===== src/rtl/branch_unit.sv =====
// Branch/call/return resolver with a return-address stack and a one-cycle decode flush.
// Redirect is combinational in the issuing cycle; there is no backpressure, and i_Op is ignored in the flush cycle.
module branch_unit #(
  parameter int STACK_DEPTH = 4
) (
  input  logic       i_Clk,
  input  logic       i_Rst,
  input  logic [2:0] i_Op,
  input  logic [7:0] i_Target,
  input  logic [7:0] i_PC,
  input  logic       i_Zero,
  input  logic       i_Carry,
  input  logic       i_Flag_We,
  output logic [7:0] direc_sal,
  output logic       hab_sal,
  output logic       o_Flush,
  output logic [3:0] o_Depth,
  output logic       o_Stack_Ovf,
  output logic       o_Stack_Unf
);

  localparam logic [2:0] OP_JMP  = 3'b001;
  localparam logic [2:0] OP_JZ   = 3'b010;
  localparam logic [2:0] OP_JNZ  = 3'b011;
  localparam logic [2:0] OP_CALL = 3'b100;
  localparam logic [2:0] OP_RET  = 3'b101;
  localparam logic [2:0] OP_JC   = 3'b110;
  localparam logic [3:0] DEPTH_MAX = 4'(STACK_DEPTH);

  typedef enum logic {RUN, FLUSH} state_t;

  state_t     state, state_nxt;
  logic [3:0] sp;
  logic       z_q, c_q;
  logic       ovf_q, unf_q;
  logic [7:0] stack_mem [0:7];

  logic       taken, push, pop, ovf_set, unf_set;
  logic [7:0] tgt;
  logic [7:0] ret_addr;
  logic [2:0] tos_idx;

  assign ret_addr = i_PC + 8'd1;
  assign tos_idx  = sp[2:0] - 3'd1;

  always_comb begin
    taken     = 1'b0;
    push      = 1'b0;
    pop       = 1'b0;
    ovf_set   = 1'b0;
    unf_set   = 1'b0;
    tgt       = 8'h00;
    state_nxt = state;
    if (state == FLUSH) begin
      state_nxt = RUN;
    end else begin
      case (i_Op)
        OP_JMP: begin
          taken = 1'b1;
          tgt   = i_Target;
        end
        OP_JZ: begin
          taken = z_q;
          tgt   = i_Target;
        end
        OP_JNZ: begin
          taken = ~z_q;
          tgt   = i_Target;
        end
        OP_JC: begin
          taken = c_q;
          tgt   = i_Target;
        end
        OP_CALL: begin
          // A full stack still jumps; only the return address is lost.
          taken = 1'b1;
          tgt   = i_Target;
          if (sp == DEPTH_MAX) ovf_set = 1'b1;
          else                 push    = 1'b1;
        end
        OP_RET: begin
          if (sp != 4'd0) begin
            taken = 1'b1;
            pop   = 1'b1;
            tgt   = stack_mem[tos_idx];
          end else begin
            unf_set = 1'b1;
          end
        end
        default: ;
      endcase
      if (taken) state_nxt = FLUSH;
    end
  end

  assign hab_sal     = taken & ~i_Rst;
  assign direc_sal   = hab_sal ? tgt : 8'h00;
  assign o_Flush     = (state == FLUSH);
  assign o_Depth     = sp;
  assign o_Stack_Ovf = ovf_q;
  assign o_Stack_Unf = unf_q;

  always_ff @(posedge i_Clk or posedge i_Rst) begin
    if (i_Rst) begin
      state <= RUN;
      sp    <= 4'd0;
      z_q   <= 1'b0;
      c_q   <= 1'b0;
      ovf_q <= 1'b0;
      unf_q <= 1'b0;
    end else begin
      state <= state_nxt;
      if (i_Flag_We) begin
        z_q <= i_Zero;
        c_q <= i_Carry;
      end
      if (push)    sp    <= sp + 4'd1;
      if (pop)     sp    <= sp - 4'd1;
      if (ovf_set) ovf_q <= 1'b1;
      if (unf_set) unf_q <= 1'b1;
    end
  end

  // Stack contents need no reset; only the pointer defines validity.
  always_ff @(posedge i_Clk) begin
    if (push && !i_Rst) stack_mem[sp[2:0]] <= ret_addr;
  end

endmodule

===== config.mk =====
export PLATFORM = asap7
export DESIGN_NAME = branch_unit
export DESIGN_NICKNAME = d
export VERILOG_FILES = /design/src/rtl/branch_unit.sv
export SDC_FILE = /design/constraint.sdc
export NUM_CORES = 1
export LEC_CHECK = 0
export BUFFER_PORTS_ARGS = -buffer_cell BUFx2_ASAP7_75t_R
export CORE_ASPECT_RATIO = 0.8
export CORE_UTILIZATION = 51
export CORNER = TC
export CTS_BUF_LIST = BUFx4_ASAP7_75t_R BUFx8_ASAP7_75t_R BUFx16f_ASAP7_75t_R
export DETAILED_ROUTE_END_ITERATION = 12
export GPL_TIMING_DRIVEN = 0
export PLACE_DENSITY_LB_ADDON = 0.3
export SLEW_MARGIN = 20
export SYNTH_ARGS = -nofsm -noshare
export SYNTH_HDL_FRONTEND = slang
export SYNTH_SLANG_ARGS = --single-unit

===== constraint.sdc =====
# times in ps, capacitances in fF
create_clock -name i_Clk -period 710 [get_ports i_Clk]
set_input_delay 142 -clock i_Clk [delete_from_list [all_inputs] [get_ports i_Clk]]
set_output_delay 142 -clock i_Clk [all_outputs]
set_load 1 [all_outputs]

==> metrics.md <==
| Metric | Value |
|---|---|
| Status | finished, final reports clean |
| Layout area overhead | 12.4% |
| Worst Setup EP | direc_sal[3] |
| Clk buf depth | 2 |
| Area of the multi-input gates | 29.4 um^2 |
| Vias per cell | 7.25 |
| #FFs+latches synth | 73 |
| Commonest non-fill, non-tap cell in the layout | NAND2x1 |
| DIE HEIGHT | 11.4 um |
| # DRC | 0 |
| Final Skew | between 3 and 4 ps |
| Final nets | approximately 500 |
| Row count | 34 |
| DIE AREA | roughly 160 um^2 |
| Mapped Area | ~56 um^2 |
| Final min period | about 520 ps |
| Largest net degree at the start of global routing | 13 |
| Final setup vio count | 0 |
| Initial detailed-routing violation count | approximately 120 |
| # resized after CTS | 0 |
| # fillers | 575 |
| Fraction of layout cells with a size suffix above 1 | 0.419 |
| Netlist cell types | 35 |
| Cell family with most CP delay | simple AND/OR/NAND/NOR gates |
| Slowest cell on crit path | DFFASRHQNx1 |
| LEAKAGE | between 60 and 70 nW |
| Simple-gate share of the synthesized area | 0.237 |
| Reg2reg end | o_Flush |
| Final hold vios | 0 |
| Worst path bufs/invs | 3 |
| Vias in the first global route | between 3k and 4k |
| Crit. Startpoint | o_Depth[1] |
| Xor/xnor cell area share of the yosys netlist | 0.0315 |
| Cell Pwr Density | a little over 8000 nW/um^2 |
| CP Max Fanout | 10 |
| Post-synthesis adder-cell area fraction | 0 |
| Core Area | ~110 um^2 |
| Register area share after synthesis | 0.394 |
| H-Tree Depth | 3 |
| Max rail drop VDD | approximately 1.6 mV |
| Antenna-violating nets left | 0 |
| Drt pass-1 iters | 4 |
| Slew HR | 0.703 |
| Port buffer count | 38 |
| Worst-Margin Slew | between 90 and 100 ps |
| Mean Syn Cell Area | around 0.13 um^2 |
| Main combinational cell family by area after synthesis | compound AO/OA/AOI/OAI gates |
| Sink Count | 73 |
| CP Capture Type | output pin |
| Post-CTS setup buffers | 0 |
| Clock Latency Late Sink | about 63 ps |
| Slew Limit Fails | 0 |
| Crit Path Class | flip-flop to output pin |
| Via count | approximately 3.9k |
| Maxcap violations | 0 |
| Most frequent cells in the layout | 75 x NAND2x1, 67 x OA21x2, 64 x DFFHQNx1 |
| Post-DP HPWL | roughly 860 um |
| Unrepaired setup endpoints after global routing | false |
| Crit path largest cell delay | about 69 ps |
| Placed Area | about 60 um^2 |
| CTS Buf Count | 9 |
| FF-to-FF Start | o_Depth[1] |
| CTS tree | done |
| FF+latch area | ~22 um^2 |
| Data arrival, critical path | between 300 and 400 ps |
| Worst Setup Start Kind | flip-flop |
| CTS clk-pin slew, worst paths | 23 ps |
| Routed Wire Length | 1.17 mm |
| Register-to-Register Setup Slack | ~400 ps |
| Fmax | approximately 1900 MHz |
| Critical Path RT | ~570 ps |
| YS warnings | 1 |
| Post-synthesis compound-gate area fraction | 0.256 |
| Worst path cell trace | BUFx4f > NAND2x1 > OR3x1 > AND4x2 > AO21x1 > BUFx3 > AND3x1 > BUFx2 |
| Root buffer cell | BUFx4 |
| Final period utilization | 0.738 |
| GP Congestion | around 0.62 |
| Diode count | 0 |
| Crit path depth | 8 |
| Starting Density | 0.523 |
| Setup TNS | 0 ps |
| First-pass GRT wire length | 1.87 mm |
| Post-DR wirelength/cell | approximately 2.1 um |
| Fin area | around 63 um^2 |
| Tot GR Track Use | 0.0969 |
| Worst reg2reg path depth | 7 |
| I/O pins | 40 |
| Die width | ~14 um |
| # hold bufs at CTS | 0 |
| GR Overflow Total | 0 |
| Worst hold path class | flip-flop to flip-flop |
| Post-synthesis cell count | 416 |
cells by family (layout without fill, tap and decap cells):
| group | count (synthesis) | in the layout |
|---|---|---|
| and+or+nand+nor | 149 | 149 |
| AOI/OAI and AO/OA | 130 | 130 |
| buffers and inverters | 52 | 105 |
| DFF | 73 | 73 |
| xor gates and xnor gates | 11 | 11 |
| other | 1 | 9 |
sequential cells by signal, indices dropped and copies added (netlist names):
name / cells
o_Flush: 1
z_q: 1
o_Depth: 4
o_Stack_Unf: 1
stack_mem: 64
c_q: 1
o_Stack_Ovf: 1
power by group:
part / switching [W] / total [W] / internal [W]
Combinational: 0.000105 / 0.000211 / 0.000106
Clock: 0.0000440 / 0.0000876 / 0.0000436
Sequential: 0.0000264 / 0.000214 / 0.000188
Total: 0.000175 / 0.000512 / 0.000337
stage by stage:
stage / utilization / power [W] / worst slack (ps) / hold WS (ps) / cells
CTS: 0.588 / 0.000512 / 189 / 55.6 / 545
detailed placement: 0.571 / 0.000429 / 246 / 56.3 / 530
floorplan: - / 0.000394 / 293 / 53.8 / 424
global placement: 0.571 / 0.000427 / 247 / 56.1 / 530
global route: 0.588 / 0.000528 / 176 / 58.0 / 545
finish: 0.588 / 0.000512 / 186 / 54.7 / 545
cell usage after synthesis:
| library cell | instances | area, um^2 |
|---|---|---|
| OR3x1 | 7 | 0.612 |
| INVx1 | 19 | 0.831 |
| AND3x1 | 23 | 2.01 |
| OA211x2 | 6 | 0.700 |
| OR4x1 | 4 | 0.408 |
| AND4x1 | 6 | 0.612 |
| AND2x2 | 25 | 2.19 |
| AO221x1 | 2 | 0.292 |
| AOI22x1 | 6 | 0.875 |
| NOR2x1 | 4 | 0.350 |
| XOR2x2 | 6 | 0.962 |
| BUFx12f | 3 | 0.787 |
| OR2x2 | 1 | 0.0875 |
| DFFASRHQNx1 | 9 | 3.41 |
| OAI22x1 | 1 | 0.146 |
| DFFHQNx1 | 64 | 18.7 |
| BUFx3 | 10 | 0.875 |
| AOI221x1 | 1 | 0.204 |
| XNOR2x2 | 5 | 0.802 |
| BUFx6f | 7 | 1.02 |
| AO22x1 | 3 | 0.394 |
| OA21x2 | 67 | 6.84 |
| BUFx4f | 1 | 0.117 |
| BUFx2 | 10 | 0.729 |
| OAI21x1 | 7 | 0.816 |
| AO32x1 | 8 | 0.933 |
| AOI211x1 | 5 | 0.875 |
| AND4x2 | 1 | 0.117 |
| TIEHIx1 | 1 | 0.0437 |
| OR5x1 | 3 | 0.350 |
| NAND2x1 | 75 | 6.56 |
| OA22x2 | 3 | 0.437 |
| INVx2 | 1 | 0.0583 |
| AO21x1 | 21 | 1.84 |
| INVx3 | 1 | 0.0729 |
area by class of cell:
class / instances / share of cell area
tie cells: 9 / 0.00625
inverters: 21 / 0.0153
flip-flops and latches: 73 / 0.351
plain buffers: 31 / 0.0560
clock buffers: 12 / 0.0252
clock inverters: 3 / 0.00394
multi-input cells: 290 / 0.467
repair buffers: 38 / 0.0440
well taps: 68 / 0.0315
per-layer routing:
layer | wire (um) | GRT usage
M7 | 0 | 0
M6 | 0 | 0
M5 | 40 | 0.0267
M4 | 138 | 0.0315
M3 | 506 | 0.180
M2 | 482 | 0.234
how the worst min path moves through the flow:
stage	from	to	slack [ps]	depth (start not counted)
floorplan	o_Stack_Unf	o_Stack_Unf	54	1
global placement	o_Stack_Unf	o_Stack_Unf	56	1
detailed placement	o_Stack_Unf	o_Stack_Unf	56	1
CTS	o_Stack_Unf	o_Stack_Unf	56	1
global route	o_Stack_Unf	o_Stack_Unf	58	1
finish	o_Stack_Unf	o_Stack_Unf	55	1
Power figures use the tool's default switching activity.
